File: src/rtl/serial_paralelo_rx.sv
// serial_paralelo_rx: receive-side deserializer for one lane.
// Hunts for the COMMA symbol with a bit-sliding window. Locks after
// LOCK_COUNT consecutive commas at the same word phase. Once locked it
// emits one parallel byte per WIDTH serial bits and treats commas as idle.
// Optional feature: define SERPAR_LOCK_LOSS_EN to drop lock after 16
// consecutive non-comma word boundaries.
module serial_paralelo_rx #(
  parameter int               WIDTH      = 8,
  parameter logic [WIDTH-1:0] COMMA      = 8'hBC,
  parameter int               LOCK_COUNT = 4
) (
  input  logic             clk_32f,
  input  logic             reset,
  input  logic             data_in,
  output logic [WIDTH-1:0] data_out,
  output logic             valid_out,
  output logic             byte_stb,
  output logic             active,
  output logic             comma_seen
);

  localparam int CNT_W = (WIDTH > 1) ? $clog2(WIDTH) : 1;

  typedef enum logic [1:0] {SEARCH, ALIGN, LOCKED} state_t;

  state_t           state, state_nx;
  logic [WIDTH-1:0] sr, sr_next;
  logic [CNT_W-1:0] bit_cnt, bit_cnt_nx;
  logic [3:0]       bc_cnt, bc_cnt_nx, bc_inc;
  logic [WIDTH-1:0] data_nx;
  logic             valid_nx, stb_nx, active_nx, cs_nx;
  logic             boundary, is_comma;
`ifdef SERPAR_LOCK_LOSS_EN
  logic [4:0]       gap_cnt, gap_nx;
`endif

  assign sr_next  = {sr[WIDTH-2:0], data_in};
  assign boundary = (bit_cnt == CNT_W'(WIDTH - 1));
  assign is_comma = (sr_next == COMMA);
  assign bc_inc   = bc_cnt + 4'd1;

  // Next-state and next-output decode for the alignment FSM.
  always_comb begin
    // NOTE: every variable gets a default before the case so no path leaves
    // one unassigned, which would otherwise infer a latch.
    state_nx   = state;
    bit_cnt_nx = boundary ? '0 : bit_cnt + CNT_W'(1);
    bc_cnt_nx  = bc_cnt;
    data_nx    = data_out;
    valid_nx   = valid_out;
    stb_nx     = 1'b0;
    cs_nx      = 1'b0;
    active_nx  = active;
`ifdef SERPAR_LOCK_LOSS_EN
    gap_nx     = gap_cnt;
`endif
    unique case (state)
      SEARCH: begin
        // Sliding window: any bit phase may hold the first comma.
        bit_cnt_nx = '0;
        if (is_comma) begin
          bc_cnt_nx = 4'd1;
          if (LOCK_COUNT == 1) begin
            state_nx  = LOCKED;
            active_nx = 1'b1;
          end else begin
            state_nx = ALIGN;
          end
        end
      end
      ALIGN: begin
        // Only commas on the phase fixed by the first one count.
        if (boundary) begin
          if (is_comma) begin
            cs_nx     = 1'b1;
            bc_cnt_nx = bc_inc;
            if (bc_inc == 4'(LOCK_COUNT)) begin
              state_nx  = LOCKED;
              active_nx = 1'b1;
            end
          end else begin
            bc_cnt_nx = '0;
            state_nx  = SEARCH;
          end
        end
      end
      LOCKED: begin
        if (boundary) begin
          stb_nx = 1'b1;
          if (is_comma) begin
            // Idle symbol: keep the last payload byte, flag it stale.
            cs_nx    = 1'b1;
            valid_nx = 1'b0;
`ifdef SERPAR_LOCK_LOSS_EN
            gap_nx   = '0;
`endif
          end else begin
`ifdef SERPAR_LOCK_LOSS_EN
            if (gap_cnt == 5'd15) begin
              // Sixteenth comma-free word in a row: alignment is suspect.
              state_nx   = SEARCH;
              active_nx  = 1'b0;
              valid_nx   = 1'b0;
              bc_cnt_nx  = '0;
              bit_cnt_nx = '0;
              gap_nx     = '0;
            end else begin
              gap_nx   = gap_cnt + 5'd1;
              data_nx  = sr_next;
              valid_nx = 1'b1;
            end
`else
            data_nx  = sr_next;
            valid_nx = 1'b1;
`endif
          end
        end
      end
      default: state_nx = SEARCH;
    endcase
  end

  // State, shift register, counters and registered outputs.
  always_ff @(posedge clk_32f or negedge reset) begin
    if (!reset) begin
      state      <= SEARCH;
      sr         <= '0;
      bit_cnt    <= '0;
      bc_cnt     <= '0;
      data_out   <= '0;
      valid_out  <= 1'b0;
      byte_stb   <= 1'b0;
      active     <= 1'b0;
      comma_seen <= 1'b0;
`ifdef SERPAR_LOCK_LOSS_EN
      gap_cnt    <= '0;
`endif
    end else begin
      // NOTE: non-blocking assignments so every register samples the values
      // from before this edge, independent of statement order.
      state      <= state_nx;
      sr         <= sr_next;
      bit_cnt    <= bit_cnt_nx;
      bc_cnt     <= bc_cnt_nx;
      data_out   <= data_nx;
      valid_out  <= valid_nx;
      byte_stb   <= stb_nx;
      active     <= active_nx;
      comma_seen <= cs_nx;
`ifdef SERPAR_LOCK_LOSS_EN
      gap_cnt    <= gap_nx;
`endif
    end
  end

endmodule

File: config.mk
export PLATFORM = asap7
export DESIGN_NAME = serial_paralelo_rx
export DESIGN_NICKNAME = d
export VERILOG_FILES = /design/src/rtl/serial_paralelo_rx.sv
export SDC_FILE = /design/constraint.sdc
export NUM_CORES = 1
export LEC_CHECK = 0
export BUFFER_PORTS_ARGS = -buffer_cell BUFx4_ASAP7_75t_R
export CAP_MARGIN = 20
export CORE_UTILIZATION = 30
export CORNER = TC
export DETAILED_ROUTE_END_ITERATION = 16
export PLACE_DENSITY = 0.45
export SYNTH_ARGS = -nofsm -noshare
export SYNTH_HDL_FRONTEND = slang
export SYNTH_SLANG_ARGS = --single-unit
File: constraint.sdc
# times in ps, capacitances in fF
create_clock -name clk_32f -period 560 [get_ports clk_32f]
set_input_delay 56 -clock clk_32f [delete_from_list [all_inputs] [get_ports clk_32f]]
set_output_delay 56 -clock clk_32f [all_outputs]
set_load 5 [all_outputs]
=== Word level (Yosys, flattened, before mapping) ===
Index checks and enable logic that the tools add are counted.

* Register bits: 28
* Bits of input ports: 3
* Output and inout port bits: 12
* Word-level logic and storage cells: 46

* Add/sub/neg operators: 2
* Equal/unequal tests: 8
* Multiplexer cells: 17
* Bitwise operators: 2
* Reductions and logical operators: 8

{| class="wikitable"
|+ Operator list
! cell !! count
|-
| 4-bit 2-to-1 mux || 3
|-
| 8-bit == test (second input constant) || 1
|-
| 2-bit 2-to-1 mux || 4
|-
| 4-bit case mux with 2 select lines || 1
|-
| 4-bit AND reduction || 2
|-
| 1-bit 2-to-1 mux || 6
|-
| 3-bit 2-to-1 mux || 2
|-
| 2-bit case mux with 3 select lines || 1
|-
| 3-bit AND reduction || 2
|-
| 4-bit by 1-bit adder with 4-bit output (second input constant) || 1
|-
| 4-bit by 3-bit == test with 1-bit output (second input constant) || 1
|-
| 2-bit inequality test (second input constant) || 2
|-
| 3-bit by 1-bit adder with 3-bit output (second input constant) || 1
|-
| 3-bit == test (second input constant) || 1
|-
| 3-bit inequality test (second input constant) || 1
|-
| 2-bit by 1-bit == test with 1-bit output (second input constant) || 1
|-
| 2-bit == test (second input constant) || 1
|-
| 2-bit logical NOT || 1
|-
| 1-bit inverter || 2
|-
| 2-bit AND reduction || 1
|-
| 2-bit nonzero test || 1
|-
| 2-bit OR reduction || 1
|}

=== Depth between registers and ports, before layout ===
Gate-level depths: netlist (run 1).

* Word-level depth: 6
* Gate-level depth with buffers: 7

=== Worst setup path after synthesis (run 1) ===
No wires, ideal clock.

* Path kind: flip-flop to flip-flop
* Start point: register bit_cnt[0]
* End point: register data_out[1]
* Arrival: 230.2 ps
* Required time: 541.0 ps
* Setup slack: 310.9 ps
* Stages on the path, launching flop included: 8
* Clock period less this slack: 249.1 ps
* Path through: DFFASRHQNx1 -> NOR3x2 -> AND3x1 -> BUFx6f -> OA21x2 -> BUFx6f -> NAND2x1 -> OA21x2

* Cells in the longest elaborated chain, start to end: 2

{| class="wikitable"
|+ RTL lines
! item !! RTL line !! text
|-
| from (decl) || 28 || <nowiki>logic [CNT_W-1:0] bit_cnt, bit_cnt_nx;</nowiki>
|-
| from (signal assigned) || 143 || <nowiki>bit_cnt <= bit_cnt_nx;</nowiki>
|-
| 3-bit == test || 38 || <nowiki>assign boundary = (bit_cnt == CNT_W'(WIDTH - 1));</nowiki>
|-
| 3-bit AND reduction (no line) || n/a ||
|-
| to (signal assigned) || 145 || <nowiki>data_out <= data_nx;</nowiki>
|-
| to (decl) || 15 || <nowiki>output logic [WIDTH-1:0] data_out,</nowiki>
|}

Every way passes these cells.
A chain may end at the register's enable or synchronous reset.

=== Worst setup path after layout (run 1) ===
* Start point: register bit_cnt[0]
* End point: register data_out[7]

Same word-level chain as after synthesis.

==> impl_metrics.ini, run 1 <==
[route]
drc = 0
avgRoutedWirePerCell_um = 1.44
highest_layer = M5
via_count = 1116
wl_m2_um = 146
vias_per_cell = 5.24
wl_m4_um = 17
dr.pass1.iters = 2
drt_wl_total_um = 306
drtIter0Drc = 47
wl_m3_um = 134
antenna_left = 0

[die]
core-area_um2 = 58.8
fp.dieW_um = 9.84
die_area_um2 = 96.8
rows = 28
die_y_um = 9.84
boundaryPins = 15
initial_core_util = 0.313

[timing]
post-route-period-util = 0.506
fmax_mhz = 3530
fin_crit_ps = 283
slew_viol_final = 0
rsz0062_at_grt = false
finClkSkew_ps = 5.55
maxSlewHeadroom = 0.708
worst_slack_ps = 277
hold_viol = 0
finalSetupViolCount = 0
tightest_slew_ps = 93.5
finalSetupTns_ps = 0

[clocking]
clkSinkCount = 28
clk-insertion-delay-late_ps = 53
path_clk_slew_ps = 49
clock_path_buffers = 2
numCtsBuffers = 3
cts_hold_buf = 0
htree_levels = 1
cts_resized = 0
cts_tree = done
cts_root_buf = BUFx2
cts_setup_buffers = 0

[worst_hold_path]
hold_class = in2async

[grt]
grt_pass1_wl_um = 506
overflow = 0
gr-usage-all-layers = 0.0414
first_global_vias = 1006
grt_max_degree = 29

[job]
maxCapViolations = 0

[synth]
syn_inst = 115
synth.avg_cell_area_um2 = 0.160
synth_seq_cells = 28
seq_area_frac_synth = 0.576
netlist_area_um2 = 18.4
synth_cell_types = 25
yosys_warnings = 1

[power_and_ir_drop]
cellPowerDensity_nw_per_um2 = 3220
p_leak_nw = 15.9
irDropWorstVdd_uv = 944

[critical_path]
crit_path_end_kind = flop
crit_type = reg2reg
critPathMaxFanout = 10
cp.arrival_ps = 323
startpoint_type = flop
required_ps = 599

[placement]
dp_hpwl_um = 232
place_worst_setup_slack_ps = 284
routabilityCongestion = 0.511
portBuffers = 14

[final_layout]
diodes = 0
layout-drive-gt1-share = 0.299
syn2layout_area_growth_pct = 22.2
final_nets = 161

[outcome]
status = completed
## critical path, cell delays in order, from the launching register on
cell and delay [ps]:
DFFASRHQNx1 92, NOR3x2 28, AND3x1 65, OA21x2 51
OA21x2 29
## cell type report
class	count	area (µm²)
inverters	24	1.09
multi-input cells	59	6.24
well taps	56	1.63
clock buffers	3	0.219
tie cells	28	1.22
clock inverters	1	0.0729
fillers	293	36.3
repair buffers	14	1.43
flip-flops and latches	28	10.6
## worst paths after layout
check	slack, ps	to	depth (start not counted)	startpoint
max in group asynchronous	530	bc_cnt[3]	1	reset
min reg2reg	57	data_out[0]	1	data_out[0]
min in group clk_32f	5	sr[0]	1	data_in
max reg2reg	277	data_out[7]	4	bit_cnt[0]
min	4	sr[4]	1	reset
max	277	data_out[7]	4	bit_cnt[0]
## cells in the mapped netlist
library cell  count  area (µm²)
DFFASRHQNx1      28        10.6
NOR3x2            1       0.292
BUFx6f            3       0.437
AND3x2            1       0.102
AND4x1            4       0.408
INVx2             1      0.0583
OR4x2             2       0.233
OR3x1             3       0.262
INVx3             1      0.0729
AO32x2            1       0.131
NOR2x2            1       0.146
AND3x1            4       0.350
NOR2x1            3       0.262
TIEHIx1           1      0.0437
OA211x2           1       0.117
AO211x2           1       0.233
AO221x1           1       0.146
OA21x2           12        1.22
AO221x2           1       0.160
INVx1            22       0.962
NAND2x1          11       0.962
OAI21x1           3       0.350
AO21x1            3       0.262
XOR2x2            1       0.160
AND2x2            5       0.437
## sequential cells by signal, indices dropped and copies added, names as in the netlist
name        cells
sr              7
comma_seen      1
data_out        8
state           2
active          1
valid_out       1
bit_cnt         3
bc_cnt          4
byte_stb        1
## power by group
group / leakage (nW) / switching [mW] / internal [mW]
Clock: 0.281 / 0.0182 / 0.00639
Sequential: 4.30 / 0.00225 / 0.0381
Combinational: 11.3 / 0.00493 / 0.00256
Total: 15.9 / 0.0254 / 0.0470
## layer usage
layer,vias to the layer above,GRT usage
M1,423,-
M2,639,0.113
M3,43,0.0647
M4,11,0.0133
M5,0,0.0152
M6,0,0
M7,-,0
## kinds of logic after synthesis
logic type	synth area share
and+or+nand+nor	0.188
DFF	0.576
buffers and inverters	0.0831
AOI/OAI and AO/OA	0.142
xor gates and xnor gates	0.00870
other	0.00237
## per-stage QoR
| stage | hold WS (ps) | utilization | std cells | total power [mW] | instance area, µm² |
|---|---|---|---|---|---|
| after detailed placement | 58.5 | 0.378 | 209 | 0.0493 | 22.2 |
| after global placement | 58.6 | 0.378 | 209 | 0.0492 | 22.2 |
| after floorplan | 34.8 | - | 142 | 0.0470 | 19.6 |
| after global routing | 0.188 | 0.383 | 213 | 0.0755 | 22.5 |
| after CTS | 3.45 | 0.383 | 213 | 0.0734 | 22.5 |
| final | 3.76 | 0.383 | 213 | 0.0724 | 22.5 |
## cells in the final DEF, fill, tap and decap left out
cell	instances
AO32x2	1
NOR2x2	1
AO221x2	1
NOR3x2	1
NAND2x1	11
OAI21x1	3
AND3x2	1
AND4x1	4
INVx2	1
DFFASRHQNx1	28
OR4x2	2
OR3x1	3
AND3x1	4
OA211x2	1
NOR2x1	3
INVx1	22
AO21x1	3
XOR2x2	1
AND2x2	5
TIEHIx1	28
AO211x2	1
AO221x1	1
BUFx4	14
INVx3	2
OA21x2	12
BUFx2	3
Power figures use the tool's default switching activity.
==> run 2: changes to the inputs <==
Clock period 560 ps to 270 ps, I/O delays scaled along.
==> impl_metrics.ini, run 2 (synthesis gave the netlist of run 1 again) <==
[final_layout]
regArea_um2 = 10.6
diodes = 0
fill_cells = 318
layout_common_cells = DFFASRHQNx1, TIEHIx1, INVx1, BUFx4, OA21x2
multiInputGateArea_um2 = 6.24
syn2layout_area_growth_pct = 24.3
top_regs = data_out: 8 flops, sr: 7 flops, bc_cnt: 4 flops
layout-drive-gt1-share = 0.321
largest-register = data_out
largest_reg_flops = 8
final_nets = 166

[outcome]
status = completed

[timing]
tightest_slew_ps = 122
slew_viol_final = 0
fmax_mhz = 4020
finalSetupTns_ps = 0
rsz0062_at_grt = false
hold_viol = 0
post-route-period-util = 0.920
finalSetupViolCount = 0
fin_crit_ps = 248
finClkSkew_ps = 5.80
maxSlewHeadroom = 0.619
whs_ps = 9.72

[grt]
gr-usage-all-layers = 0.0382
grt_max_degree = 29
overflow = 0
first_global_vias = 1056
grt_pass1_wl_um = 482

[clocking]
clock_path_buffers = 2
path_clk_slew_ps = 49
numCtsBuffers = 3
cts_setup_buffers = 0
cts_root_buf = BUFx2
clkSinkCount = 28
cts_tree = done
clk-insertion-delay-late_ps = 53
htree_levels = 1

[critical_path]
crit_type = reg2reg
critPathMaxFanout = 11
crit_chain = INVx3 > OR4x2 > NOR2x2 > AND3x2 > AO221x1
cp.arrival_ps = 285
reg2regPathDepth = 5
max_stage_delay_ps = 77
crit_path_end_kind = flop
startpoint_type = flop
required_ps = 307
slowest_stage = DFFASRHQNx1

[route]
avgRoutedWirePerCell_um = 1.33
antenna_left = 0
dr.pass1.iters = 2
drtIter0Drc = 34
drt_wl_total_um = 291
vias_per_cell = 5.33
drc = 0
via_count = 1162

[die]
boundaryPins = 15
core-area_um2 = 58.8
die_area_um2 = 96.8
initial_core_util = 0.313
die_y_um = 9.84
fp.dieW_um = 9.84
rows = 28

[placement]
routabilityCongestion = 0.519
dp_hpwl_um = 208
portBuffers = 14

[worst_hold_path]
hold_class = in2reg
min_path_cells = 3

[power_and_ir_drop]
cellPowerDensity_nw_per_um2 = 6570
p_leak_nw = 16.4
irDropWorstVdd_uv = 1960

[job]
maxCapViolations = 0
==> run 2: timing repair <==
| item | in CTS | in global routing |
|---|---|---|
| resized for setup | 0 | 0 |
| hold buffers | 4 | 0 |
| endpoints found under the hold margin | 30 | 0 |
==> run 2: layout make-up <==
cell class                 count  share of cell area
sequential                    28               0.463
multi-input combinational     59               0.272
timing repair buffer          19              0.0789
tap                           56              0.0713
tie                           28              0.0535
inverter                      24              0.0477
clock buffer                   3             0.00955
clock inverter                 1             0.00318
==> run 2: final timing paths <==
path / startpoint / endpoint / slack (ps)
setup / recovery: sr[0] / bc_cnt[2] / 22
hold / removal: data_in / sr[0] / 10
setup reg to reg: sr[0] / bc_cnt[2] / 22
hold reg to reg: sr[2] / sr[3] / 53
max in group asynchronous: reset / bc_cnt[2] / 216
min in group asynchronous: reset / data_out[7] / 23
==> run 2: where the power goes <==
part / switching [mW] / internal [mW]
registers: 0.00458 / 0.0790
clock network: 0.0373 / 0.0132
logic: 0.0103 / 0.00601
==> run 2: critical path, delay by kind of cell, from the launching register on <==
| kind | cells | cell delay, ps |
|---|---|---|
| simple gates | 3 | 114 |
| flops | 1 | 77 |
| compound gates | 1 | 30 |
| buf+inv | 1 | 10 |
==> run 2: metrics by stage <==
step                cells  utilization  power (mW)  setup WS, ps  instance area (µm²)
global route          218        0.390       0.156          14.5                 22.9
detailed placement    210        0.380       0.102          29.3                 22.3
floorplan             142            -      0.0974          20.9                 19.6
CTS                   218        0.390       0.153          20.2                 22.9
global placement      210        0.380       0.102          31.8                 22.3
finish                218        0.390       0.151          21.5                 22.9
==> run 2: routing by layer <==
layer | share of wire | vias up | wire length [µm] | GRT usage
M2 | 0.47 | 684 | 138 | 0.0939
M3 | 0.45 | 34 | 131 | 0.0679
M7 | 0 | - | 0 | 0
M6 | 0 | 0 | 0 | 0
M5 | 0.027 | 0 | 8 | 0.0147
M4 | 0.041 | 11 | 12 | 0.0117
M1 | - | 433 | - | -
==> run 3: changes to the inputs <==
Settings changed: RECOVER_POWER set to 50.
Clock period 270 ps to 250 ps, I/O delays scaled along.
==> impl_metrics.ini, run 3 (synthesis gave the netlist of run 1 again) <==
[outcome]
status = completed

[route]
wl_m4_um = 14
dr.pass1.iters = 3
drtIter0Drc = 15
highest_layer = M5
wl_m3_um = 145
drc = 0
via_count = 1145
antenna_left = 0
avgRoutedWirePerCell_um = 1.36
drt_wl_total_um = 309
wl_m2_um = 140
vias_per_cell = 5.02

[critical_path]
crit_path_end_kind = flop
crit_family = simple AND/OR/NAND/NOR gates
max_stage_delay_ps = 76
cp_num_buf_inv = 1
required_ps = 287
critPathMaxFanout = 9
startpoint_type = flop
cp.arrival_ps = 279
crit_type = reg2reg
slowest_stage = DFFASRHQNx1
crit_chain = INVx3 > OR4x2 > NOR2x2 > AND3x2 > AO221x1

[job]
maxCapViolations = 0

[placement]
routabilityCongestion = 0.516
portBuffers = 14
dp_hpwl_um = 228

[timing]
fin_crit_ps = 242
rsz0062_at_grt = false
maxSlewHeadroom = 0.613
tightest_slew_ps = 124
finClkSkew_ps = 6.22
fmax_mhz = 4140
finalSetupTns_ps = 0
slew_viol_final = 0
post-route-period-util = 0.967
hold_viol = 0
finalSetupViolCount = 0

[grt]
gr-usage-all-layers = 0.0411
first_global_vias = 1149
grt_max_degree = 29
grt_pass1_wl_um = 519
overflow = 0

[final_layout]
final_nets = 176
largest-register = data_out
regArea_um2 = 10.6
layout-drive-gt1-share = 0.360
layout_common_cells = DFFASRHQNx1, TIEHIx1, INVx1, BUFx4, OA21x2
fill_cells = 313
diodes = 0
multiInputGateArea_um2 = 6.24
top_regs = data_out: 8 flops, sr: 7 flops, bc_cnt: 4 flops
syn2layout_area_growth_pct = 29.0
largest_reg_flops = 8

[die]
fp.dieW_um = 9.84
die_y_um = 9.84
die_area_um2 = 96.8
boundaryPins = 15
initial_core_util = 0.313
core-area_um2 = 58.8
rows = 28

[clocking]
clk-insertion-delay-late_ps = 53
clkSinkCount = 28
clock_path_buffers = 2
htree_levels = 1
cts_tree = done
cts_root_buf = BUFx2
path_clk_slew_ps = 51
cts_resized = 0
numCtsBuffers = 3

[worst_hold_path]
hold_class = in2reg

[power_and_ir_drop]
cellPowerDensity_nw_per_um2 = 7020
irDropWorstVdd_uv = 2290
finalPower_mw = 0.167
p_leak_nw = 17.7
## run 3: cell types whose count changed in the layout (fill, tap and decap cells not counted)
cell   previous run  this run
BUFx2             7         8
BUFx3             1        10
## run 3: cell type report
class,instances,area share
clock buffers,3,0.00920
clock inverters,1,0.00307
inverters,24,0.0460
tie cells,28,0.0515
repair buffers,29,0.112
multi-input cells,59,0.263
well taps,56,0.0687
flip-flops and latches,28,0.447
## run 3: timing repair
item | in CTS | in global routing
setup endpoints to repair | 0 | 2
endpoints found under the hold margin | 30 | 0
setup buffers | 0 | 2
hold buffers | 4 | 0
## run 3: path summary, 6_finish.rpt
path	start	end	slack, ps	depth (start not counted)
max in group asynchronous	reset	bc_cnt[3]	197	3
setup / recovery	sr[0]	bc_cnt[2]	8	5
setup reg to reg	sr[0]	bc_cnt[2]	8	5
hold / removal	data_in	sr[0]	7	3
min in group asynchronous	reset	data_out[7]	19	3
hold reg to reg	data_out[0]	data_out[0]	55	1
## run 3: per-layer routing
layer | vias to the layer above | global-route usage
M7 | - | 0
M6 | 0 | 0
M1 | 453 | -
M3 | 32 | 0.0782
M5 | 0 | 0.0134
M2 | 649 | 0.0978
M4 | 11 | 0.0121
## run 3: power breakdown
part / internal [mW] / switching, mW
Sequential: 0.0853 / 0.00388
Clock: 0.0143 / 0.0416
Combinational: 0.00879 / 0.0129
## run 3: metrics by stage
| step | setup WS (ps) | hold slack (ps) | area (µm²) | instances | util |
|---|---|---|---|---|---|
| finish | 8.20 | 6.76 | 23.8 | 228 | 0.404 |
| CTS | 4.48 | 4.85 | 23.6 | 226 | 0.402 |
| global placement | 16.8 | 39.9 | 23.0 | 218 | 0.392 |
| floorplan | 0.869 | 3.84 | 19.6 | 142 | - |
| detailed placement | 13.5 | 39.9 | 23.0 | 218 | 0.392 |
| global route | 0.0257 | 5.48 | 23.8 | 228 | 0.404 |
## run 3: tightest hold or removal path, cell delays in order
cell and delay (ps):
BUFx2 15, BUFx4 25, BUFx2 19
